$ cat src/rtl/serial_cmp_pkg.sv
// Shared types and sizing helpers for the bit-serial magnitude comparator.
package serial_cmp_pkg;

    // Controller states.
    typedef enum logic [1:0] {
        IDLE = 2'd0,
        RUN  = 2'd1,
        DONE = 2'd2
    } state_t;

    // Operand width used when an instance does not override it.
    localparam int DEFAULT_WIDTH = 8;

    // Bit index register width. A 1-bit operand still needs a 1-bit index.
    function automatic int idx_width(input int w);
        return (w > 1) ? $clog2(w) : 1;
    endfunction

endpackage

$ cat src/rtl/serial_compare_ctrl_if.sv
// Request/result bundle between a comparison requester and the serial comparator.
interface serial_compare_ctrl_if
    import serial_cmp_pkg::*;
#(
    parameter int WIDTH = DEFAULT_WIDTH
);
    logic             start;
    logic [WIDTH-1:0] a;
    logic [WIDTH-1:0] b;
    logic             busy;
    logic             done;
    logic             eq;
    logic             gt;
    logic             lt;

    // Requester side: issues operands and start, observes status and result.
    modport master (
        output start, a, b,
        input  busy, done, eq, gt, lt
    );

    // Comparator side.
    modport slave (
        input  start, a, b,
        output busy, done, eq, gt, lt
    );
endinterface

$ cat src/rtl/bit_compare_cell.sv
// Cascaded 1-bit magnitude compare cell. Once a higher bit has decided the
// outcome (eq_in low), the incoming gt/lt verdict passes through unchanged.
module bit_compare_cell (
    input  logic eq_in,
    input  logic gt_in,
    input  logic lt_in,
    input  logic a,
    input  logic b,
    output logic eq,
    output logic gt,
    output logic lt
);
    assign eq = eq_in & ~(a ^ b);
    assign gt = eq_in ? (a & ~b) : gt_in;
    assign lt = eq_in ? (~a & b) : lt_in;
endmodule

$ cat src/rtl/serial_compare_ctrl.sv
// Bit-serial magnitude comparator controller: latches two operands on start,
// walks them MSB-first through one compare cell, and stops at the first
// differing bit. Result flags are registered and valid while done is high.
module serial_compare_ctrl
    import serial_cmp_pkg::*;
#(
    parameter int WIDTH = DEFAULT_WIDTH
) (
    input logic                 clk,
    input logic                 rst,
    serial_compare_ctrl_if.slave bus
);
    localparam int              IDXW    = idx_width(WIDTH);
    localparam logic [IDXW-1:0] IDX_MSB = IDXW'(WIDTH - 1);

    state_t           state_q;
    state_t           state_d;
    logic [WIDTH-1:0] a_sh;
    logic [WIDTH-1:0] b_sh;
    logic [IDXW-1:0]  idx_q;
    logic             eq_q;
    logic             gt_q;
    logic             lt_q;

    logic             a_bit;
    logic             b_bit;
    logic             cell_eq;
    logic             cell_gt;
    logic             cell_lt;
    logic             load;
    logic             step;
    logic             last_step;

    // A 1-bit operand has only bit 0; avoid selecting with a wider index.
    generate
        if (WIDTH == 1) begin : g_single_bit
            assign a_bit = a_sh[0];
            assign b_bit = b_sh[0];
        end else begin : g_multi_bit
            assign a_bit = a_sh[idx_q];
            assign b_bit = b_sh[idx_q];
        end
    endgenerate

    bit_compare_cell u_cell (
        .eq_in (eq_q),
        .gt_in (gt_q),
        .lt_in (lt_q),
        .a     (a_bit),
        .b     (b_bit),
        .eq    (cell_eq),
        .gt    (cell_gt),
        .lt    (cell_lt)
    );

    // The walk ends on the LSB or as soon as the bits have differed.
    assign last_step = (idx_q == '0) || !cell_eq;

    // State register.
    always_ff @(posedge clk or posedge rst) begin
        // NOTE: non-blocking assignments here so every flop samples pre-edge values.
        if (rst) state_q <= IDLE;
        else     state_q <= state_d;
    end

    // Next-state and datapath control decode.
    always_comb begin
        // NOTE: defaults first so no path leaves a signal unassigned (no latches).
        state_d = state_q;
        load    = 1'b0;
        step    = 1'b0;
        unique case (state_q)
            IDLE: begin
                if (bus.start) begin
                    load    = 1'b1;
                    state_d = RUN;
                end
            end
            RUN: begin
                step = 1'b1;
                if (last_step) state_d = DONE;
            end
            DONE:    state_d = IDLE;
            default: state_d = IDLE;
        endcase
    end

    // Operand capture, index walk and result registers.
    always_ff @(posedge clk or posedge rst) begin
        // NOTE: datapath registers are few and reset too, so an aborted run leaves no stale result.
        if (rst) begin
            a_sh  <= '0;
            b_sh  <= '0;
            idx_q <= '0;
            eq_q  <= 1'b0;
            gt_q  <= 1'b0;
            lt_q  <= 1'b0;
        end else if (load) begin
            a_sh  <= bus.a;
            b_sh  <= bus.b;
            idx_q <= IDX_MSB;
            eq_q  <= 1'b1;
            gt_q  <= 1'b0;
            lt_q  <= 1'b0;
        end else if (step) begin
            eq_q <= cell_eq;
            gt_q <= cell_gt;
            lt_q <= cell_lt;
            if (!last_step) idx_q <= idx_q - 1'b1;
        end
    end

    assign bus.busy = (state_q == RUN);
    assign bus.done = (state_q == DONE);
    assign bus.eq   = eq_q;
    assign bus.gt   = gt_q;
    assign bus.lt   = lt_q;
endmodule

$ cat src/flat_wrapper.sv
// flat-port wrapper written by rule: the top's interface ports become plain ports
module serial_compare_ctrl_flat import serial_cmp_pkg::*;
#(
    parameter int WIDTH = DEFAULT_WIDTH
)
  (clk, rst, bus_start, bus_a, bus_b, bus_busy, bus_done, bus_eq, bus_gt, bus_lt);
  serial_compare_ctrl_if #(.WIDTH(WIDTH)) bus_i ();
  input logic clk;
  input logic rst;
  input wire logic [$bits(bus_i.start)-1:0] bus_start;
  input wire logic [$bits(bus_i.a)-1:0] bus_a;
  input wire logic [$bits(bus_i.b)-1:0] bus_b;
  output wire logic [$bits(bus_i.busy)-1:0] bus_busy;
  output wire logic [$bits(bus_i.done)-1:0] bus_done;
  output wire logic [$bits(bus_i.eq)-1:0] bus_eq;
  output wire logic [$bits(bus_i.gt)-1:0] bus_gt;
  output wire logic [$bits(bus_i.lt)-1:0] bus_lt;
  assign bus_i.start = bus_start;
  assign bus_i.a = bus_a;
  assign bus_i.b = bus_b;
  assign bus_busy = bus_i.busy;
  assign bus_done = bus_i.done;
  assign bus_eq = bus_i.eq;
  assign bus_gt = bus_i.gt;
  assign bus_lt = bus_i.lt;
  serial_compare_ctrl #(.WIDTH(WIDTH)) u_core (.clk(clk), .rst(rst), .bus(bus_i));
endmodule
$ cat config.mk
export PLATFORM = ihp-sg13g2
export DESIGN_NAME = serial_compare_ctrl_flat
export DESIGN_NICKNAME = d
export VERILOG_FILES = /design/src/rtl/serial_cmp_pkg.sv /design/src/rtl/serial_compare_ctrl_if.sv /design/src/rtl/bit_compare_cell.sv /design/src/rtl/serial_compare_ctrl.sv /design/src/flat_wrapper.sv
export SDC_FILE = /design/constraint.sdc
export NUM_CORES = 1
export LEC_CHECK = 0
export ABC_CLOCK_PERIOD_IN_PS = 1800
export BUFFER_PORTS_ARGS = -buffer_cell sg13g2_buf_2
export CORE_AREA = 24 24 87 90
export CTS_BUF_LIST = sg13g2_buf_8
export DETAILED_ROUTE_END_ITERATION = 6
export DIE_AREA = 0 0 111 114
export GPL_TIMING_DRIVEN = 1
export MAX_ROUTING_LAYER = Metal4
export PLACE_DENSITY = 0.81
export RECOVER_POWER = 50
export SYNTH_ARGS = -nofsm -noshare
export SYNTH_HDL_FRONTEND = slang
export SYNTH_HIERARCHICAL = 1
export SYNTH_SLANG_ARGS = --single-unit
export TNS_END_PERCENT = 20
$ cat constraint.sdc
create_clock -name clk -period 1.8 [get_ports clk]
set_input_delay 0.18 -clock clk [delete_from_list [all_inputs] [get_ports clk]]
set_output_delay 0.18 -clock clk [all_outputs]
set_load 0.005 [all_outputs]
==> results.md, run 1 <==
* Vias in the first global route at 745
* Rows at 16
* Most area-hungry cell type in the Yosys netlist: dfrbpq_1
* Maxcap violations at 0
* Nets@finish at 136
* Period utilization at 0.864
* R2R depth at 7
* Critical path cell sequence: mux4_1, mux2_1, nor2b_2, nor3_1, nand3b_1, or4_1, nand3_1
* Initial antenna violation count at 0
* Initial DRC Count at 42
* Syn Inst Count at 87
* N_taps at 0
* P per Cell Area at 853 nW/um2
* H-tree depth at 2
* Cells after DPL at 110
* Metal3 WL at 1390 um
* Critical Path Fanout Max at 7
* RR Endpoint: u_core/idx_q[1]
* Critical path depth in cells at 7
* CTS tree: done
* Gp weighted congestion at 0.605
* Critical path type: reg2reg
* Syn Std Cell Area at 2090 um2
* Total negative slack at 0 ps
* Skew-Pair Late Insertion Delay at 140 ps
* WL per Instance at 27.9 um
* Num CTS Buffers at 5
* Critical-path top delay cell: dfrbpq_1
* Final setup fails at 0
* Final hold vios at 0
* Avg Vias per Cell at 5.96
* Post-Layout Cell Count at 115
* Diode count at 0
* Routed wire length at 3210 um
* Share of cells above drive strength 1 at 0.270
* Metal2 Routed Length at 1800 um
* First-pass DRT Iterations at 4
* Residual DRC at 0
* Die H at 114 um
* Metal4 wire length at 23 um
* Hold-fix buffers, CTS at 0
* Initial core utilization at 0.550
* Crit path time final at 1560 ps
* Top cells by area, synth: dfrbpq_1, mux2_1, mux4_1
* Synthesis-stage register bit count at 24
* Core area at 3800 um2
* Yosys top cell area share at 0.562
* Fmax achieved at 643 MHz
* Routed Antenna Nets at 0
* Highest Signal Layer: Metal4
* Post-synth cell types at 22
* Most common cell after layout, fill and taps aside: dfrbpq_1
* Syn_nets at 106
* CP Launch Point: u_core/idx_q[2]
* Worst hold path type: in2reg
* Yosys warning count at 5
* Sequential share of the synthesized area at 0.562
* Lkg Pwr at 107 nW
* Max-slew violation count at 0
* GR Overflow Total at 0
* CTS root buf: buf_8
* Worst slew margin at 0.871
* Pwr Total at 2.03 mW
* Port bufs at 23
* CP endpoint kind: flip-flop
* R2R setup slack at 240 ps
* Clock slew at reported path FFs at 30 ps
* CTS sink cnt at 24
* Arr. time, crit path at 1560 ps
* Layout area overhead at 13.6%
* Die Width at 111 um
* Die area at 12700 um2
* Critical path's largest stage delay at 290 ps
* GRT Resource Usage Total at 0.0536
* Pins over their fanout limit at 0
* Critical path destination: u_core/idx_q[1]
* Critical R2R Launch: u_core/idx_q[2]
* First-pass GRT wire length at 5110 um
* Worst Path Required at 1810 ps
* Post_cts resized at 0
* Post-CTS Setup Bufs at 0
* RSZ-0062 raised after global routing: no
* Worst Tran Pin Value at 324 ps
* Max Root-Sink Buffers at 2
* Largest net degree at the start of global routing at 9
* Ports at 24
* Via count at 685
* Commonest non-fill, non-tap cells in the layout: dfrbpq_1, buf_2, mux2_1, buf_1
* Delay-heaviest family, CP: simple AND/OR/NAND/NOR gates
* WP buf/inv at 0
* Worst Skew at 2.15 ps
* Peak supply drop at 4.25 mV
* CP Launch Type: flip-flop
* Status: finished, final reports clean
* Detailed-placement wirelength estimate at 2530 um
* Syn_area_per_cell at 24.0 um2
## layer usage
layer   vias to the layer above  track usage
Metal1                      386            -
Metal2                      291        0.102
Metal3                        8       0.0577
Metal4                        0            0
Metal5                        -            -
## layout make-up
class / count / area, um2
Clock buffer: 5 / 118
Fill cell: 184 / 1430
Inverter: 7 / 49.0
Multi-Input combinational cell: 51 / 793
Sequential cell: 24 / 1180
Timing Repair Buffer: 28 / 241
## through the flow
stage | area (um2) | utilization | hold slack (ps) | worst slack, ps
3_3_place_gp | 2260 | 0.595 | 310 | 318
4_1_cts | 2380 | 0.626 | 225 | 263
5_1_grt | 2380 | 0.625 | 222 | 126
6_report | 2380 | 0.625 | 231 | 245
3_5_place_dp | 2260 | 0.595 | 312 | 279
2_1_floorplan | 2090 | - | 299 | 433
## flip-flops by register name, indices dropped and copies added, names as in the netlist
register,count
u_core/idx_q,3
u_core/a_sh,8
u_core/bus.gt,1
u_core/state_q,2
u_core/b_sh,8
u_core/bus.lt,1
u_core/bus.eq,1
## worst register-to-register path: cells and delay by family, from the launching register on
kind	cells	stage delay, ps
DFF	1	290
muxes	2	420
and+or+nand+nor	5	720
## cell families after synthesis
group | Yosys count | synth area share
AND/OR/NAND/NOR | 20 | 0.0980
AO/OA/AOI/OAI | 7 | 0.0347
buffers and inverters | 12 | 0.0590
multiplexers | 24 | 0.246
flip-flops | 24 | 0.562
## power by group
part / total (mW) / internal (mW) / switching, mW
clock: 0.323 / 0.205 / 0.119
sequential: 1.16 / 1.04 / 0.121
combinational: 0.542 / 0.351 / 0.190
total: 2.03 / 1.60 / 0.430
## how the worst min path moves through the flow
| stage | start | to | slack, ps | cells after the start |
|---|---|---|---|---|
| floorplan | u_core/a_sh[4] | u_core/a_sh[4] | 300 | 1 |
| global route | bus_a[3] | u_core/a_sh[3] | 220 | 2 |
| global placement | u_core/b_sh[3] | u_core/b_sh[3] | 310 | 1 |
| detailed placement | u_core/b_sh[5] | u_core/b_sh[5] | 310 | 1 |
| CTS | bus_a[3] | u_core/a_sh[3] | 230 | 2 |
| finish | bus_a[3] | u_core/a_sh[3] | 230 | 2 |
## cells in the mapped netlist
master,n
nand3_1,2
nor3_2,1
nand3b_1,2
inv_4,2
mux2_1,20
buf_8,1
a22oi_1,1
inv_1,5
nor2_1,3
or4_1,1
mux4_1,4
nand2_1,1
nor3_1,3
dfrbpq_1,24
buf_4,3
o21ai_1,4
nor2b_2,2
and2_1,2
or3_1,1
nor2b_1,2
buf_1,1
a21o_1,2
(Power assumes the default switching activity.)
==> run 2, diff against run 1 <==
--- a/config.mk
+++ b/config.mk
@@ -5,16 +5,18 @@
 export SDC_FILE = /design/constraint.sdc
 export NUM_CORES = 1
 export LEC_CHECK = 0
+export ABC_AREA = 1
 export ABC_CLOCK_PERIOD_IN_PS = 1800
 export BUFFER_PORTS_ARGS = -buffer_cell sg13g2_buf_2
-export CORE_AREA = 24 24 87 90
+export CORE_MARGIN = 24
+export CORE_UTILIZATION = 55
 export CTS_BUF_LIST = sg13g2_buf_8
 export DETAILED_ROUTE_END_ITERATION = 6
-export DIE_AREA = 0 0 111 114
 export GPL_TIMING_DRIVEN = 1
 export MAX_ROUTING_LAYER = Metal4
-export PLACE_DENSITY = 0.81
+export PLACE_DENSITY = 0.83
 export RECOVER_POWER = 50
+export REMOVE_ABC_BUFFERS = 1
 export SYNTH_ARGS = -nofsm -noshare
 export SYNTH_HDL_FRONTEND = slang
 export SYNTH_HIERARCHICAL = 1
==> run 2 against run 1 <==
Net effect:
- clock skew shrank 0.55 ps
- worst hold slack worse by 25 ps
- synthesized area rose by 5.1%
- register-to-register slack improved by 80 ps
- via count grew 43%
- cell count is 59% higher
- sequential power barely moved
- sequential share of layout area is 3.2 points lower
- maximum frequency is 5.6% higher
- final area rose by 6.9%
- worst setup slack improved by 82 ps
- critical endpoint is now u_core/idx_q[0]
- largest power group unchanged
==> results.md, run 2 <==
* Largest family of logic cells by synthesized area: simple AND/OR/NAND/NOR gates
* First-pass GRT wire length at 6210 um
* Max Root-Sink Buffers at 2
* Hold-fix buffers, CTS at 0
* Pins over their fanout limit at 0
* Total negative slack at 0 ps
* Rows at 16
* H-tree depth at 2
* Vias in the first global route at 1042
* Status: finished, final reports clean
* Residual DRC at 0
* Lkg Pwr at 91.1 nW
* Yosys top cell area share at 0.535
* GR Util Metal4 at 0
* Syn Std Cell Area at 2200 um2
* CTS tree: done
* Avg Vias per Cell at 5.37
* Via count at 982
* Skew-Pair Late Insertion Delay at 140 ps
* Detailed-placement wirelength estimate at 3100 um
* CP Launch Type: flip-flop
* CTS sink cnt at 24
* Post-synth cell types at 19
* Final hold vios at 0
* Clock slew at reported path FFs at 30 ps
* Worst Skew at 1.60 ps
* Initial core utilization at 0.578
* Routing usage on Metal3 at 0.0669
* GRT Resource Usage Total at 0.0645
* Worst slew margin at 0.862
* Worst hold path type: in2reg
* WL per Instance at 20.6 um
* Arr. time, crit path at 1490 ps
* First-pass DRT Iterations at 4
* Cells after DPL at 178
* Syn Inst Count at 150
* Critical Path Fanout Max at 8
* Yosys warning count at 5
* Storage cell area at 1180 um2
* Crit path time final at 1470 ps
* Maxcap violations at 0
* Num CTS Buffers at 5
* Worst Path Required at 1820 ps
* Critical path cell sequence: inv_1, nand2_1, nand3_1, nand2_1, nand2_1, nand2_1, inv_4, nand2_2, nand2_2, nor2b_2, nand2_1, nor2_1, inv_1, o21ai_1
* RSZ-0062 raised after global routing: no
* Diode count at 0
* Grt Metal2 use at 0.126
* Sequential share of the synthesized area at 0.535
* Post_cts resized at 0
* Port bufs at 23
* Fmax achieved at 679 MHz
* Layout area overhead at 15.5%
* Nets@finish at 204
* Filler cell count at 208
* Top flop regs: u_core/a_sh: 8 flops, u_core/b_sh: 8 flops, u_core/idx_q: 3 flops
* CP endpoint kind: flip-flop
* Commonest non-fill, non-tap cells in the layout: nand2_1, dfrbpq_1, inv_1, buf_2, o21ai_1
* Period utilization at 0.818
* Core area at 3800 um2
* Critical path type: reg2reg
* Die Width at 111 um
* Routed Antenna Nets at 0
* Peak supply drop at 6.31 mV
* Share of cells above drive strength 1 at 0.169
* Initial DRC Count at 82
* Top cells by area, synth: dfrbpq_1, nand2_1, o21ai_1
* CTS root buf: buf_8
* Final setup fails at 0
* Die area at 12400 um2
* Top-count cell post-synth: nand2_1
* Critical path's most frequent cell: nand2_1
* P per Cell Area at 809 nW/um2
* Footprint of the multi-input gates at 831 um2
* Worst Tran Pin Value at 345 ps
* Syn_area_per_cell at 14.7 um2
* Synth Flop Type: dfrbpq_1
* Compound-gate portion of the synthesized area at 0.0924
* Gp weighted congestion at 0.595
* GR Overflow Total at 0
* Routed wire length at 3780 um
* Post-Layout Cell Count at 183
* Post-CTS Setup Bufs at 0
* Critical path's largest stage delay at 260 ps
* Metal4 wire length at 41 um
* GRT busiest layer: Metal2
* Most common cell after layout, fill and taps aside: nand2_1
* Post-synthesis mux area share at 0.0330
* Largest net degree at the start of global routing at 9
* Metal2 Routed Length at 2210 um
* Initial antenna violation count at 0
* Commonest cells post-synth: nand2_1, dfrbpq_1, inv_1
* Critical-path top delay cell: dfrbpq_1
* Ports at 24
* XOR/XNOR Fraction of Synth Area at 0
* N_taps at 0
* Synthesis-stage register bit count at 24
* Die H at 111 um
* Max-slew violation count at 0
* Most area-hungry cell type in the Yosys netlist: dfrbpq_1
* Metal3 WL at 1530 um
* Post-synthesis simple-gate area fraction at 0.257
[run 2: cell types whose count changed after synthesis, sizes merged, moves of 4 or more]
cell / previous run / this run
nor2: 3 / 11
nand2: 1 / 46
inv: 7 / 25
nand3: 2 / 7
a21oi: 0 / 5
o21ai: 4 / 16
mux2: 20 / 4
mux4: 4 / 0
[run 2: logic make-up (layout without fill, tap and decap cells)]
group | Yosys count | count (layout)
buffers and inverters | 29 | 62
DFF | 24 | 24
muxes | 4 | 4
AOI/OAI and AO/OA | 22 | 22
and+or+nand+nor | 71 | 71
[run 2: final timing paths]
check	startpoint	slack (ps)	to	cells after the start
setup / recovery	u_core/idx_q[2]	330	u_core/idx_q[0]	14
hold / removal	bus_a[2]	210	u_core/a_sh[2]	3
setup reg to reg	u_core/idx_q[2]	330	u_core/idx_q[0]	14
hold reg to reg	u_core/bus.gt	290	u_core/bus.gt	2
max in group asynchronous	rst	1010	u_core/state_q[0]	4
min in group asynchronous	rst	400	u_core/bus.eq	2
[run 2: report_power, final]
group / total [mW] / internal, mW / switching, mW
Clock: 0.328 / 0.205 / 0.123
Sequential: 1.13 / 1.05 / 0.0801
Combinational: 0.597 / 0.250 / 0.347
Total: 2.05 / 1.50 / 0.550
[run 2: cell type report]
cell class                      count  area share
Clock buffer                        5      0.0464
Inverter                           25      0.0579
Multi-Input combinational cell     97       0.327
Sequential cell                    24       0.463
Timing Repair Buffer               32       0.106
[run 2: layer usage]
metal,vias up,share of wire
Metal1,552,-
Metal4,0,0.011
Metal5,-,0
Metal2,421,0.58
Metal3,9,0.40
[run 2: through the flow]
stage / hold WS (ps) / worst slack [ps] / total power [mW] / utilization / cell area, um2
5_1_grt: 200 / 169 / 2.19 / 0.668 / 2540
3_5_place_dp: 294 / 336 / 1.75 / 0.642 / 2440
2_1_floorplan: 279 / 515 / 1.57 / - / 2160
6_report: 206 / 327 / 2.05 / 0.668 / 2540
3_3_place_gp: 290 / 481 / 1.71 / 0.642 / 2440
4_1_cts: 199 / 326 / 2.09 / 0.673 / 2560
[run 2: critical path, delay by kind of cell, from the launching register on]
kind,cells,cell delay [ps]
AND/OR/NAND/NOR,10,750
buffers and inverters,3,270
flip-flops,1,260
AO/OA/AOI/OAI,1,70
